### config.mk
export PLATFORM = asap7
export DESIGN_NAME = matmul_wb_collector
export DESIGN_NICKNAME = d
export VERILOG_FILES = /design/src/rtl/matmul_wb_collector_pkg.sv /design/src/rtl/matmul_wb_collector_row_buf.sv /design/src/rtl/matmul_wb_collector.sv
export SDC_FILE = /design/constraint.sdc
export NUM_CORES = 1
export LEC_CHECK = 0
export ABC_CLOCK_PERIOD_IN_PS = 203
export BUFFER_PORTS_ARGS = -buffer_cell BUFx4_ASAP7_75t_R
export CAP_MARGIN = 15
export CORE_ASPECT_RATIO = 1.5
export CORE_MARGIN = 1.2
export CORE_UTILIZATION = 56
export CORNER = BC
export DETAILED_ROUTE_END_ITERATION = 7
export PLACE_DENSITY = 0.88
export SETUP_SLACK_MARGIN = 50.0
export SLEW_MARGIN = 10
export SYNTH_ARGS = -nofsm -noshare
export SYNTH_HDL_FRONTEND = slang
export SYNTH_SLANG_ARGS = --single-unit
### constraint.sdc
# times in ps, capacitances in fF
create_clock -name clk -period 203 [get_ports clk]
set_input_delay 20.3 -clock clk [delete_from_list [all_inputs] [get_ports clk]]
set_output_delay 20.3 -clock clk [all_outputs]
set_load 1 [all_outputs]
### src/rtl/matmul_wb_collector_pkg.sv
// Shared types and sizes for the matmul result collector.
// Matrix geometry defaults and the collector FSM encoding.
package matmul_wb_collector_pkg;

  localparam int MM_NROWS  = 8;
  localparam int MM_DWIDTH = 8;
  localparam int MM_REGIDW = 10;
  localparam int MM_LANES  = 4;

  typedef enum logic [1:0] {
    ST_IDLE    = 2'd0,
    ST_COLLECT = 2'd1,
    ST_DRAIN   = 2'd2
  } mm_state_e;

  function automatic int idx_w(input int n);
    return (n > 1) ? $clog2(n) : 1;
  endfunction

endpackage

### src/rtl/matmul_wb_collector_row_buf.sv
// Row store for one result matrix.
// One synchronous write port, one asynchronous read port.
module matmul_row_buf #(
  parameter int NROWS = 8,
  parameter int W     = 64,
  parameter int AW    = 3
) (
  input  logic          clk,
  input  logic          resetn,
  input  logic          we,
  input  logic [AW-1:0] waddr,
  input  logic [W-1:0]  wdata,
  input  logic [AW-1:0] raddr,
  output logic [W-1:0]  rdata
);

  logic [W-1:0] mem_q [NROWS];

  always_ff @(posedge clk or negedge resetn) begin
    if (!resetn) begin
      for (int i = 0; i < NROWS; i++) begin
        mem_q[i] <= '0;
      end
    end else if (we) begin
      mem_q[waddr] <= wdata;
    end
  end

  assign rdata = mem_q[raddr];

endmodule

### src/rtl/matmul_wb_collector.sv
// Collects streamed matmul result rows, then writes them
// back to the VRF one row per accepted cycle.
module matmul_wb_collector
  import matmul_wb_collector_pkg::*;
#(
  parameter int NROWS  = MM_NROWS,
  parameter int DWIDTH = MM_DWIDTH,
  parameter int REGIDW = MM_REGIDW,
  parameter int LANES  = MM_LANES
) (
  input  logic                    clk,
  input  logic                    resetn,
  input  logic                    start,
  input  logic                    squash,
  input  logic [REGIDW-1:0]       in_dst,
  input  logic                    in_dst_we,
  input  logic [LANES-1:0]        in_vmask,
  input  logic                    c_valid,
  input  logic [NROWS*DWIDTH-1:0] c_data,
  output logic                    stall,
  output logic                    wb_valid,
  input  logic                    wb_ready,
  output logic [REGIDW-1:0]       wb_dst,
  output logic [NROWS*DWIDTH-1:0] wb_data,
  output logic [LANES-1:0]        wb_mask,
  output logic                    err_overrun
);

  localparam int CW = idx_w(NROWS);
  localparam int RW = NROWS * DWIDTH;
  localparam logic [CW-1:0] LAST = CW'(NROWS - 1);

  mm_state_e         state_q, state_d;
  logic [CW-1:0]     rcnt_q, rcnt_d;
  logic [CW-1:0]     dcnt_q, dcnt_d;
  logic [REGIDW-1:0] dst_q, dst_d;
  logic              we_q, we_d;
  logic [LANES-1:0]  mask_q, mask_d;
  logic              err_q, err_d;

  logic          buf_we;
  logic [RW-1:0] buf_rdata;
  logic          drain;

  assign drain = (state_q == ST_DRAIN);

  always_comb begin
    state_d = state_q;
    rcnt_d  = rcnt_q;
    dcnt_d  = dcnt_q;
    dst_d   = dst_q;
    we_d    = we_q;
    mask_d  = mask_q;
    err_d   = err_q;
    buf_we  = 1'b0;
    if (squash) begin
      state_d = ST_IDLE;
      rcnt_d  = '0;
      dcnt_d  = '0;
    end else begin
      if (start && state_q != ST_IDLE) err_d = 1'b1;
      if (c_valid && state_q != ST_COLLECT) err_d = 1'b1;
      unique case (state_q)
        ST_IDLE: begin
          if (start) begin
            dst_d   = in_dst;
            we_d    = in_dst_we;
            mask_d  = in_vmask;
            rcnt_d  = '0;
            state_d = ST_COLLECT;
          end
        end
        ST_COLLECT: begin
          if (c_valid) begin
            buf_we = 1'b1;
            rcnt_d = rcnt_q + CW'(1);
            if (rcnt_q == LAST) begin
              rcnt_d  = '0;
              dcnt_d  = '0;
              state_d = we_q ? ST_DRAIN : ST_IDLE;
            end
          end
        end
        ST_DRAIN: begin
          if (wb_ready) begin
            dcnt_d = dcnt_q + CW'(1);
            if (dcnt_q == LAST) begin
              dcnt_d  = '0;
              state_d = ST_IDLE;
            end
          end
        end
        default: state_d = ST_IDLE;
      endcase
    end
  end

  always_ff @(posedge clk or negedge resetn) begin
    if (!resetn) begin
      state_q <= ST_IDLE;
      rcnt_q  <= '0;
      dcnt_q  <= '0;
      dst_q   <= '0;
      we_q    <= 1'b0;
      mask_q  <= '0;
      err_q   <= 1'b0;
    end else begin
      state_q <= state_d;
      rcnt_q  <= rcnt_d;
      dcnt_q  <= dcnt_d;
      dst_q   <= dst_d;
      we_q    <= we_d;
      mask_q  <= mask_d;
      err_q   <= err_d;
    end
  end

  matmul_row_buf #(
    .NROWS (NROWS),
    .W     (RW),
    .AW    (CW)
  ) u_row_buf (
    .clk    (clk),
    .resetn (resetn),
    .we     (buf_we),
    .waddr  (rcnt_q),
    .wdata  (c_data),
    .raddr  (dcnt_q),
    .rdata  (buf_rdata)
  );

  // Writeback fields read as zero outside DRAIN.
  assign stall       = (state_q != ST_IDLE);
  assign wb_valid    = drain;
  assign wb_dst      = drain ? dst_q + REGIDW'(dcnt_q) : '0;
  assign wb_data     = drain ? buf_rdata : '0;
  assign wb_mask     = drain ? mask_q : '0;
  assign err_overrun = err_q;

endmodule

## Yosys cells after proc, flatten, opt, wreduce, memory -nomap -nowiden

Cells that the tools add are included.
W data, S select, Z words.

- Bits in registers: 536
- Input port bits: 85
- Output and inout port bits: 81

- Add/sub/neg operators: 3
- $lt $le $gt $ge: 3
- Eq/ne operators: 10
- Muxes and demuxes: 33
- Bitwise gates (word level): 3
- Reductions and logical operators: 13

Operator list:

| kind | count |
|---|---|
| $bwmux W512 | 1 |
| $mux W64 | 4 |
| $bmux W64 S3 | 1 |
| $demux W64 S3 | 1 |
| $mux W3 | 9 |
| $mux W2 | 7 |
| $ne A3 B3 Y1 const B | 4 |
| $pmux W3 S2 | 2 |
| $add A10 B3 Y10 | 1 |
| $mux W10 | 1 |
| $ge A4 B4 Y1 const B | 2 |
| $not A3 Y4 | 2 |
| $add A3 B1 Y3 const B | 2 |
| $eq A3 B3 Y1 const B | 2 |
| $pmux W2 S3 | 1 |
| $reduce_and A3 Y1 | 2 |
| $reduce_bool A3 Y1 | 2 |
| $mux W1 | 5 |
| $reduce_and A5 Y1 | 1 |
| $lt A4 B1 Y1 const B | 1 |
| $mux W4 | 1 |
| $reduce_and A4 Y1 | 1 |
| $reduce_bool A2 Y1 | 2 |
| $logic_and A1 B1 Y1 | 3 |
| 7 further kinds | 7 |

## Depth between registers and ports, before layout

Gate-level depths: netlist of the first run.

- Depth in word-level cells: 6
- Depth in mapped cells: 8
- Mapped depth without buffers: 6

## Hierarchy

Synthesis of the first run repeated with hierarchy kept, for this count alone.

- Cells, all modules: 2817
- Area, all modules: 402.116 um2

Modules (own cells, without submodules):

| module | times used | cells each | area an instance (um2) | sequential area each (um2) |
|---|---|---|---|---|
| matmul_row_buf | 1 | 2579 | 372.840 | 194.089 |
| matmul_wb_collector | 1 | 238 | 29.277 | 9.098 |

## Least setup slack after synthesis of the first run

Ideal clock, no wire load.

- Path type: register to output
- From: register dcnt_q[0]
- To: output port wb_dst[2]
- Data arrival time: 195.1 ps
- Required time: 182.7 ps
- Path slack: -12.4 ps
- Stages on the path, launching flop included: 9
- Buffers on the path: 3
- Path through: DFFASRHQNx1 -> BUFx3 -> BUFx3 -> BUFx2 -> OR2x2 -> FAx1 -> XNOR2x2 -> XNOR2x2 -> AND2x2

- Cells in the longest elaborated chain, start to end: 2

Ends and longest elaborated chain:

| item | line | text |
|---|---|---|
| start: declaration | matmul_wb_collector.sv:35 | `logic [CW-1:0] dcnt_q, dcnt_d;` |
| start signal: assignment | matmul_wb_collector.sv:110 | `dcnt_q <= dcnt_d;` |
| $add A10 B3 Y10 | matmul_wb_collector.sv:135 | `assign wb_dst = drain ? dst_q + REGIDW'(dcnt_q) : '0;` |
| $mux W10 | matmul_wb_collector.sv:135 |  |
| end: declaration | matmul_wb_collector.sv:23 | `output logic [REGIDW-1:0] wb_dst,` |

Every way passes these cells.

## Final worst setup path of the first run

- From: register dcnt_q[0]
- To: output port wb_dst[7]

The elaborated chain is that of the path after synthesis.

==> results.sh, run 1 <==
export IMPL_syn2layout_area_growth_pct=26.9
export IMPL_r2r_slack_ps=-35
export IMPL_drtIter0Drc=945
export IMPL_worstHoldPathType="in -> reg"
export IMPL_fin_cells=4264
export IMPL_synth_ff_type="DFFASRHQNx1"
export IMPL_power_frac_seq=0.446
export IMPL_worstPathMaxFanout=5
export IMPL_root_buffer="BUFx8"
export IMPL_worst_slack_ps=-113
export IMPL_floorplan_die_height_um=35.7
export IMPL_setup_violations=599
export IMPL_worstHoldStart="c_data[6]"
export IMPL_synthTopCellsByArea="DFFASRHQNx1 (49%), NOR2x1 (11%), AO21x1 (7.8%)"
export IMPL_start_util=0.567
export IMPL_overflow=0
export IMPL_synth_seq_cells=536
export IMPL_dr_total_vias=32300
export IMPL_holdPathStages=5
export IMPL_max_freq_mhz=3160
export IMPL_drc=0
export IMPL_dpl_cell_area_um2=462
export IMPL_power_leakage_nw=358
export IMPL_syn_avg_cell_area_um2=0.143
export IMPL_viasPerCell=7.58
export IMPL_worst_hold_slack_ps=2.18
export IMPL_regToRegEndpoint="state_q[1]"
export IMPL_violations="negative setup slack"
export IMPL_multi_input_area_um2=180
export IMPL_clkSinkCount=536
export IMPL_post_route_period_util=1.56
export IMPL_ir_worst_vdd_mv=9.33
export IMPL_slew_headroom=0.410
export IMPL_coreArea_um2=729
export IMPL_synth_seq_area_share=0.492
export IMPL_p_sw_mw=3.02
export IMPL_gp_congestion=0.569
export IMPL_sw_frac_of_total=0.291
export IMPL_port_buffers=165
export IMPL_worstHoldEndpoint="u_row_buf.mem_q[454]"
export IMPL_ios=166
export IMPL_critPathLaunchType="flip-flop"
export IMPL_grt_first_pass_wirelength_mm=15.3
export IMPL_fillers=2739
export IMPL_post_drt_wl_per_cell_um=2.59
export IMPL_r2r_start="dcnt_q[0]"
export IMPL_pwr_share_clk=0.276
export IMPL_clk_latency_ps=76
export IMPL_cts_clk_slew_worst_paths_ps=25
export IMPL_grt_pass1_vias=28200
export IMPL_netlist_instances=2894
export IMPL_timing_worst_setup_path_type="reg -> out"
export IMPL_fin_crit_ps=316
export IMPL_cts_tree="done"
export IMPL_synthArstFlopShare=1.00
export IMPL_fin_worst_skew_ps=8.04
export IMPL_firstDrtPassIters=5
export IMPL_grt_use_total=0.134
export IMPL_cts_max_level=1
export IMPL_cp_arrival_ps=296
export IMPL_syn_area_um2=413
export IMPL_status="finished with violations"
export IMPL_routed_wl_mm=11.0
export IMPL_drv_cap=0
export IMPL_report_final_slew_viol_count=0
export IMPL_finalHoldViolations=0
export IMPL_die_w_um=24.6
export IMPL_n_antenna_cell=0
export IMPL_powerDensity_nw_per_um2=19800
export IMPL_dp_slack_ps=-19.4
export IMPL_drive_gt1_frac=0.339
export IMPL_tightestPinTransition_ps=189
export IMPL_internal_power_mw=7.37
export IMPL_p_comb_frac=0.278
export IMPL_cts_made_buffers=26
export IMPL_cts_max_path_buffers=3
export IMPL_seqCellArea_um2=203
export IMPL_grt_max_degree=73
export IMPL_end_kind="primary output"
export IMPL_final_antenna_net_count=0
export IMPL_nets=4086
export IMPL_ff2ff_path_depth=9
export IMPL_dp_cells=3818
export IMPL_final_area_um2=525
export IMPL_ys_warn_count=1
export IMPL_dp_hpwl_mm=6.05
export IMPL_worstPathRequired_ps=183
export IMPL_die_area_um2=877
export IMPL_synth_top_cell_by_area="DFFASRHQNx1"
export IMPL_synth_distinct_cells=36
export IMPL_rows=122
export IMPL_rsz0062_at_grt="true"
export IMPL_yosysTopAreaCellShare=0.492
## layer usage
metal / vias to the layer above / wire (um) / track usage
M5: 8 / 355 / 0.0227
M1: 11200 / - / -
M6: 0 / 5 / 0
M7: - / 0 / 0
M2: 17500 / 2900 / 0.297
M3: 3277 / 6010 / 0.308
M4: 317 / 1780 / 0.0227
## through the flow
step	utilization	power [mW]	TNS (ps)
2_1_floorplan	-	6.61	0
3_3_place_gp	0.634	7.08	-1031
3_5_place_dp	0.634	7.12	-1313
4_1_cts	0.696	10.2	-12239
5_1_grt	0.719	10.6	-18780
6_report	0.719	10.4	-15778
## kinds of logic (layout without fill, tap and decap cells)
family	after synthesis	count (layout)	share of synthesized area
and+or+nand+nor	1036	1042	0.222
AOI/OAI and AO/OA	807	807	0.196
DFF	536	536	0.492
buffers and inverters	506	1091	0.0872
xor gates and xnor gates	7	7	0.00272
adders and majority gates	1	1	0.000494
other	1	536	0.000106
## layout make-up
class,instances,area share
Tap cell,244,0.0136
Inverter,275,0.0233
Multi-Input combinational cell,1857,0.343
Sequential cell,536,0.387
Clock inverter,7,0.00111
Timing Repair Buffer,768,0.167
Clock buffer,41,0.0202
Tie cell,536,0.0447
## flip-flops by register name (all words and copies together) (netlist names)
signal,count
we_q,1
state_q,2
err_overrun,1
dcnt_q,3
rcnt_q,3
dst_q,10
mask_q,4
u_row_buf.mem_q,512
## power by group through the flow
stage	logic, mW	registers (mW)	clock network, mW
floorplan	1.97	4.63	0
global placement	2.42	4.66	0
detailed placement	2.45	4.67	0
CTS	2.69	4.61	2.86
global route	2.98	4.65	2.96
finish	2.89	4.64	2.87
## critical path: stages, from the launching register on
cell         delay (ps)
DFFASRHQNx1          45
BUFx3                19
BUFx6f               15
OA22x2               19
OA31x2               21
OR5x1                42
BUFx3                19
OAI21x1              10
AOI21x1               9
BUFx4f               14
## worst max path at each step
stage,cells after the start,from,endpoint,slack (ps)
2_1_floorplan,8,dcnt_q[0],wb_dst[2],0.2
3_3_place_gp,8,dcnt_q[0],wb_data[42],-19
3_5_place_dp,8,dcnt_q[0],wb_data[42],-19
4_1_cts,8,dcnt_q[0],wb_data[42],-104
5_1_grt,9,dcnt_q[0],wb_dst[7],-118
6_report,9,dcnt_q[0],wb_dst[7],-113
## synthesized netlist by cell type, types with 12 or more instances
master / instances
OA211x2: 257
BUFx4f: 12
OR3x1: 130
DFFASRHQNx1: 536
NAND2x1: 263
BUFx12f: 21
BUFx3: 37
AO21x2: 168
NOR2x1: 532
BUFx2: 132
BUFx6f: 29
AO21x1: 368
AND3x1: 74
INVx1: 275
## placed cells by master (no fill, tap or decap), types with 7 or more instances in the layout
cell and count:
BUFx16f 29, BUFx2 277, BUFx4 140, BUFx4f 35, NAND2x1 237, AO21x1 368
DFFASRHQNx1 536, NAND2x2 26, NOR2x2 46, OR3x1 130, AND2x4 7, AND3x1 71
BUFx3 108, AO21x2 168, INVx1 271, BUFx8 12, BUFx6f 137, BUFx12f 63
AND3x4 8, NOR2x1 487, TIEHIx1 536, OA211x2 257
## timing repair
item	CTS	global route
hold endpoints to repair	967	0
setup endpoints to repair	614	617
gates cloned	24	42
pin swaps	23	60
resized for setup	189	183
setup buffers	23	38
hold buffers	271	0
Power figures use the tool's default switching activity.
==> run 2, diff against run 1 <==
--- a/config.mk
+++ b/config.mk
@@ -5,6 +5,7 @@
 export SDC_FILE = /design/constraint.sdc
 export NUM_CORES = 1
 export LEC_CHECK = 0
+export ABC_AREA = 1
 export ABC_CLOCK_PERIOD_IN_PS = 203
 export BUFFER_PORTS_ARGS = -buffer_cell BUFx4_ASAP7_75t_R
 export CAP_MARGIN = 15
==> results.sh, run 2 <==
export IMPL_final_antenna_net_count=0
export IMPL_synth_seq_area_share=0.479
export IMPL_synth_seq_cells=536
export IMPL_firstDrtPassIters=4
export IMPL_syn_avg_cell_area_um2=0.137
export IMPL_dp_hpwl_mm=7.07
export IMPL_final_area_um2=585
export IMPL_drc=0
export IMPL_synthArstFlopShare=1.00
export IMPL_dr_total_vias=35300
export IMPL_worstHoldPathType="in -> reg"
export IMPL_m2_length_mm=3.25
export IMPL_setup_violations=599
export IMPL_slowest_delay_ps=48
export IMPL_grt_pass1_vias=31300
export IMPL_dr_wl_m4_mm=1.76
export IMPL_timing_worst_setup_path_type="reg -> out"
export IMPL_ios=166
export IMPL_worst_slack_ps=-98.1
export IMPL_report_final_slew_viol_count=0
export IMPL_gp_congestion=0.583
export IMPL_ys_warn_count=1
export IMPL_post_drt_wl_per_cell_um=2.71
export IMPL_n_antenna_cell=0
export IMPL_holdPathStages=5
export IMPL_drive_gt1_frac=0.363
export IMPL_netlist_top_cells_count="DFFASRHQNx1 (536), INVx1 (444), OAI21x1 (432)"
export IMPL_worstPathMaxFanout=6
export IMPL_powerDensity_nw_per_um2=19900
export IMPL_cts_made_buffers=26
export IMPL_max_freq_mhz=3320
export IMPL_floorplan_die_height_um=36.1
export IMPL_yosysTopAreaCellShare=0.479
export IMPL_dpl_cell_area_um2=491
export IMPL_netlist_instances=3098
export IMPL_path_buf_inv=5
export IMPL_grt_use_total=0.151
export IMPL_cts_max_path_buffers=3
export IMPL_yosys_cell_count_top_type="DFFASRHQNx1"
export IMPL_critPathLaunchType="flip-flop"
export IMPL_cp_top_family="buffers and inverters"
export IMPL_synthTopCellsByArea="DFFASRHQNx1 (48%), OAI21x1 (12%), NAND2x1 (8.6%)"
export IMPL_ir_worst_vdd_mv=10.6
export IMPL_fin_cells=4676
export IMPL_path_cells="BUFx3, INVx4, NOR2x2, BUFx6f, BUFx4f, NAND2x1, AND3x1, NOR2x1, BUFx4"
export IMPL_violations="negative setup slack"
export IMPL_grt_max_degree=74
export IMPL_rsz0062_at_grt="true"
export IMPL_cts_max_level=1
export IMPL_cp_arrival_ps=281
export IMPL_tightestPinTransition_ps=178
export IMPL_cts_clk_slew_worst_paths_ps=19
export IMPL_overflow=0
export IMPL_cpMaxStageDelayCell="DFFASRHQNx1"
export IMPL_viasPerCell=7.56
export IMPL_layout_common_cells="DFFASRHQNx1 (536), TIEHIx1 (536), INVx1 (434)"
export IMPL_drtIter0Drc=791
export IMPL_post_route_period_util=1.48
export IMPL_coreArea_um2=750
export IMPL_fillers=2598
export IMPL_synth_top_cell_by_area="DFFASRHQNx1"
export IMPL_synth_ff_type="DFFASRHQNx1"
export IMPL_cts_tree="done"
export IMPL_worst_hold_slack_ps=2.34
export IMPL_finalHoldViolations=0
export IMPL_slew_headroom=0.444
export IMPL_fin_worst_skew_ps=9.63
export IMPL_status="finished with violations"
export IMPL_power_leakage_nw=421
export IMPL_dp_cells=4123
export IMPL_routed_wl_mm=12.7
export IMPL_largest_reg_flops=512
export IMPL_worst_path_stages=9
export IMPL_ff2ff_path_depth=13
export IMPL_clk_latency_ps=78
export IMPL_syn_area_um2=424
export IMPL_nets=4495
export IMPL_timing_setup_tns_ps=-20730
export IMPL_rows=124
export IMPL_m3_length_mm=7.09
export IMPL_die_w_um=24.9
export IMPL_drv_cap=0
export IMPL_start_util=0.565
export IMPL_syn2layout_area_growth_pct=38.0
export IMPL_end_kind="primary output"
export IMPL_clkSinkCount=536
export IMPL_root_buffer="BUFx8"
export IMPL_grt_first_pass_wirelength_mm=17.3
export IMPL_reg_largest_list="u_row_buf.mem_q: 512 flops, dst_q: 10 flops, mask_q: 4 flops"
export IMPL_port_buffers=165
export IMPL_worstPathRequired_ps=183
export IMPL_synth_distinct_cells=27
export IMPL_largest_register="u_row_buf.mem_q"
export IMPL_utilization=0.780
export IMPL_fin_crit_ps=301
export IMPL_die_area_um2=898
-- run 2: path summary, 6_finish.rpt --
| path | start | endpoint | slack, ps |
|---|---|---|---|
| max reg2reg | state_q[1] | u_row_buf.mem_q[460] | -46 |
| min in group asynchronous | resetn | u_row_buf.mem_q[163] | 5 |
| min reg2reg | u_row_buf.mem_q[277] | u_row_buf.mem_q[277] | 47 |
| min | c_valid | rcnt_q[2] | 2 |
| max in group asynchronous | resetn | u_row_buf.mem_q[134] | 72 |
| max | dcnt_q[0] | wb_data[12] | -98 |
-- run 2: layout make-up --
class,instances,area (um2),area share
well taps,248,7.23,0.0124
clock buffers,39,10.2,0.0174
inverters,445,19.9,0.0339
clock inverters,8,1.18,0.00202
multi-input cells,1904,201,0.344
tie cells,536,23.4,0.0401
flip-flops and latches,536,203,0.347
repair buffers,960,119,0.203
-- run 2: tightest hold or removal path: cells and delay by family --
family | cells | cell delay [ps]
buffers and inverters | 3 | 42
AOI/OAI and AO/OA | 2 | 30
-- run 2: cell families (layout without fill, tap and decap cells) --
logic type | count (synthesis) | after routing | share of synthesized area
AOI/OAI and AO/OA | 1125 | 1125 | 0.272
and+or+nand+nor | 777 | 777 | 0.163
buffers and inverters | 657 | 1452 | 0.0846
other | 1 | 536 | 0.000103
xor gates and xnor gates | 1 | 1 | 0.000378
adders and majority gates | 1 | 1 | 0.000481
DFF | 536 | 536 | 0.479
-- run 2: routing by layer --
| metal | global-route usage | up-vias | part of all wire |
|---|---|---|---|
| M4 | 0.0214 | 447 | 0.14 |
| M1 | - | 11900 | - |
| M3 | 0.350 | 3668 | 0.56 |
| M2 | 0.323 | 19300 | 0.26 |
| M5 | 0.0351 | 6 | 0.044 |
| M7 | 0 | - | 0.00032 |
| M6 | 0 | 2 | 0.00016 |
-- run 2: report_power, final --
group	switching (mW)	internal, mW	total (mW)	leakage (nW)
clock network	1.43	1.44	2.87	10.6
registers	0.376	3.82	4.19	58.8
logic	2.29	2.28	4.57	352
-- run 2: what timing repair did --
item,in CTS,in global routing
setup endpoints to repair,616,617
setup buffers,67,61
hold buffers,319,1
endpoints found under the hold margin,1071,1
pin swaps,69,56
gates resized for setup,450,285
gates cloned,38,20
-- run 2: per-stage QoR --
stage	total power [mW]	worst slack [ps]
6_report	11.6	-98.1
5_1_grt	11.9	-108
4_1_cts	11.2	-89.9
3_5_place_dp	8.02	-12.5
3_3_place_gp	7.96	-11.3
2_1_floorplan	7.19	-10.6
==> run 3, diff against run 2 <==
--- a/config.mk
+++ b/config.mk
@@ -5,11 +5,10 @@
 export SDC_FILE = /design/constraint.sdc
 export NUM_CORES = 1
 export LEC_CHECK = 0
-export ABC_AREA = 1
 export ABC_CLOCK_PERIOD_IN_PS = 203
 export BUFFER_PORTS_ARGS = -buffer_cell BUFx4_ASAP7_75t_R
 export CAP_MARGIN = 15
-export CORE_ASPECT_RATIO = 1.5
+export CORE_ASPECT_RATIO = 1.1
 export CORE_MARGIN = 1.2
 export CORE_UTILIZATION = 56
 export CORNER = BC
==> results.sh, run 3 (synthesized netlist as in run 1, its figures left out) <==
export IMPL_cts_made_buffers=27
export IMPL_violations="negative hold slack, negative setup slack"
export IMPL_routed_wl_mm=10.8
export IMPL_cts_max_level=1
export IMPL_worstPathMaxFanout=24
export IMPL_grt_use_total=0.134
export IMPL_worstPathRequired_ps=183
export IMPL_post_route_period_util=1.55
export IMPL_dp_cells=3828
export IMPL_critPathLaunchType="flip-flop"
export IMPL_ios=166
export IMPL_worst_hold_slack_ps=-1.68
export IMPL_drv_cap=0
export IMPL_r2r_start="state_q[0]"
export IMPL_largest_reg_flops=512
export IMPL_ff2ff_path_depth=9
export IMPL_cts_tree="done"
export IMPL_viasPerCell=7.54
export IMPL_n_antenna_cell=0
export IMPL_tightestPinTransition_ps=162
export IMPL_finalHoldViolations=1
export IMPL_clkSinkCount=536
export IMPL_dr_total_vias=32400
export IMPL_routed_top_layer="M5"
export IMPL_m2_length_mm=3.04
export IMPL_power_leakage_nw=358
export IMPL_max_freq_mhz=3180
export IMPL_nets=4099
export IMPL_cts_clk_slew_worst_paths_ps=24
export IMPL_fin_crit_ps=315
export IMPL_utilization=0.729
export IMPL_drtIter0Drc=1120
export IMPL_worstHoldPathType="in -> async"
export IMPL_root_buffer="BUFx8"
export IMPL_coreArea_um2=725
export IMPL_die_area_um2=874
export IMPL_setup_violations=455
export IMPL_dr_wl_m4_mm=1.79
export IMPL_cts_max_path_buffers=3
export IMPL_syn2layout_area_growth_pct=27.9
export IMPL_worst_slack_ps=-112
export IMPL_fin_worst_skew_ps=8.07
export IMPL_rows=104
export IMPL_die_w_um=28.3
export IMPL_m3_length_mm=5.68
export IMPL_total_power_mw=10.4
export IMPL_port_buffers=165
export IMPL_powerDensity_nw_per_um2=19600
export IMPL_start_util=0.570
export IMPL_rsz0062_at_grt="true"
export IMPL_end_kind="primary output"
export IMPL_layout_common_cells="DFFASRHQNx1 (536), TIEHIx1 (536), NOR2x1 (436)"
export IMPL_post_drt_wl_per_cell_um=2.51
export IMPL_gp_congestion=0.572
export IMPL_grt_pass1_vias=28500
export IMPL_dp_hpwl_mm=5.80
export IMPL_ir_worst_vdd_mv=10.7
export IMPL_drc=0
export IMPL_drive_gt1_frac=0.351
export IMPL_timing_setup_tns_ps=-9752
export IMPL_timing_worst_setup_path_type="reg -> out"
export IMPL_r2r_slack_ps=-23
export IMPL_slew_headroom=0.493
export IMPL_largest_register="u_row_buf.mem_q"
export IMPL_cp_arrival_ps=294
export IMPL_dp_slack_ps=-17.1
export IMPL_regToRegEndpoint="dcnt_q[1]"
export IMPL_reg_largest_list="u_row_buf.mem_q: 512 flops, dst_q: 10 flops, mask_q: 4 flops"
export IMPL_grt_max_degree=94
export IMPL_final_antenna_net_count=0
export IMPL_floorplan_die_height_um=30.9
export IMPL_grt_first_pass_wirelength_mm=15.4
export IMPL_clk_latency_ps=77
export IMPL_status="finished with violations"
export IMPL_firstDrtPassIters=4
export IMPL_fin_cells=4295
export IMPL_overflow=0
export IMPL_report_final_slew_viol_count=0
-- run 3: cell types whose count changed in the layout (fill, tap and decap cells not counted), moves of 78 or more --
cell / delta
OAI21x1: -427
OA21x2: -250
OA211x2: +257
NAND2x2: -164
OR3x1: +130
INVx1: -164
AO21x2: +168
BUFx12f: -78
NOR2x1: +308
-- run 3: per-layer routing --
layer  GRT usage  vias to the layer above
M3         0.294                     3376
M4        0.0248                      293
M1             -                    11200
M2         0.317                    17500
M5        0.0177                        0
M6             0                        0
M7             0                        -
-- run 3: final cells by class --
type                            count  area (um2)
Inverter                          275        12.2
Tap cell                          261        7.61
Tie cell                          536        23.4
Clock inverter                     14        1.94
Fill cell                        2732         196
Multi-Input combinational cell   1860         182
Timing Repair Buffer              777        88.2
Sequential cell                   536         203
Clock buffer                       36        9.56
-- run 3: how the worst max path moves through the flow --
stage,to,slack (ps),from,cells past startpoint
finish,wb_data[20],-112,dcnt_q[2],5
detailed placement,wb_data[22],-17,dcnt_q[1],5
floorplan,wb_dst[2],0.2,dcnt_q[0],8
global placement,wb_data[22],-17,dcnt_q[1],5
CTS,wb_data[21],-103,dcnt_q[0],8
global route,wb_data[20],-116,dcnt_q[0],9
-- run 3: through the flow --
step	area (um2)	hold WS [ps]
after floorplan	437	3.40
after global placement	462	24.7
after detailed placement	462	24.9
after CTS	512	0.0269
after global routing	528	-0.269
final	528	-1.68
-- run 3: repair_timing --
action	CTS	global route
gates cloned	41	24
hold endpoints to repair	982	2
endpoints found under the setup margin	616	617
setup buffers	37	28
hold buffers	285	2
resized for setup	211	205
pin swaps	68	70
-- run 3: power by group --
| group | switching [mW] | internal (mW) |
|---|---|---|
| Sequential | 0.465 | 4.19 |
| Clock | 1.46 | 1.38 |
| Combinational | 1.18 | 1.72 |
| Total | 3.10 | 7.29 |
-- run 3: worst max-delay path, stage by stage, from the launching register on --
cell         delay, ps
DFFASRHQNx1         54
BUFx3               28
BUFx3               27
OR3x1               37
AND3x1              19
BUFx4               22
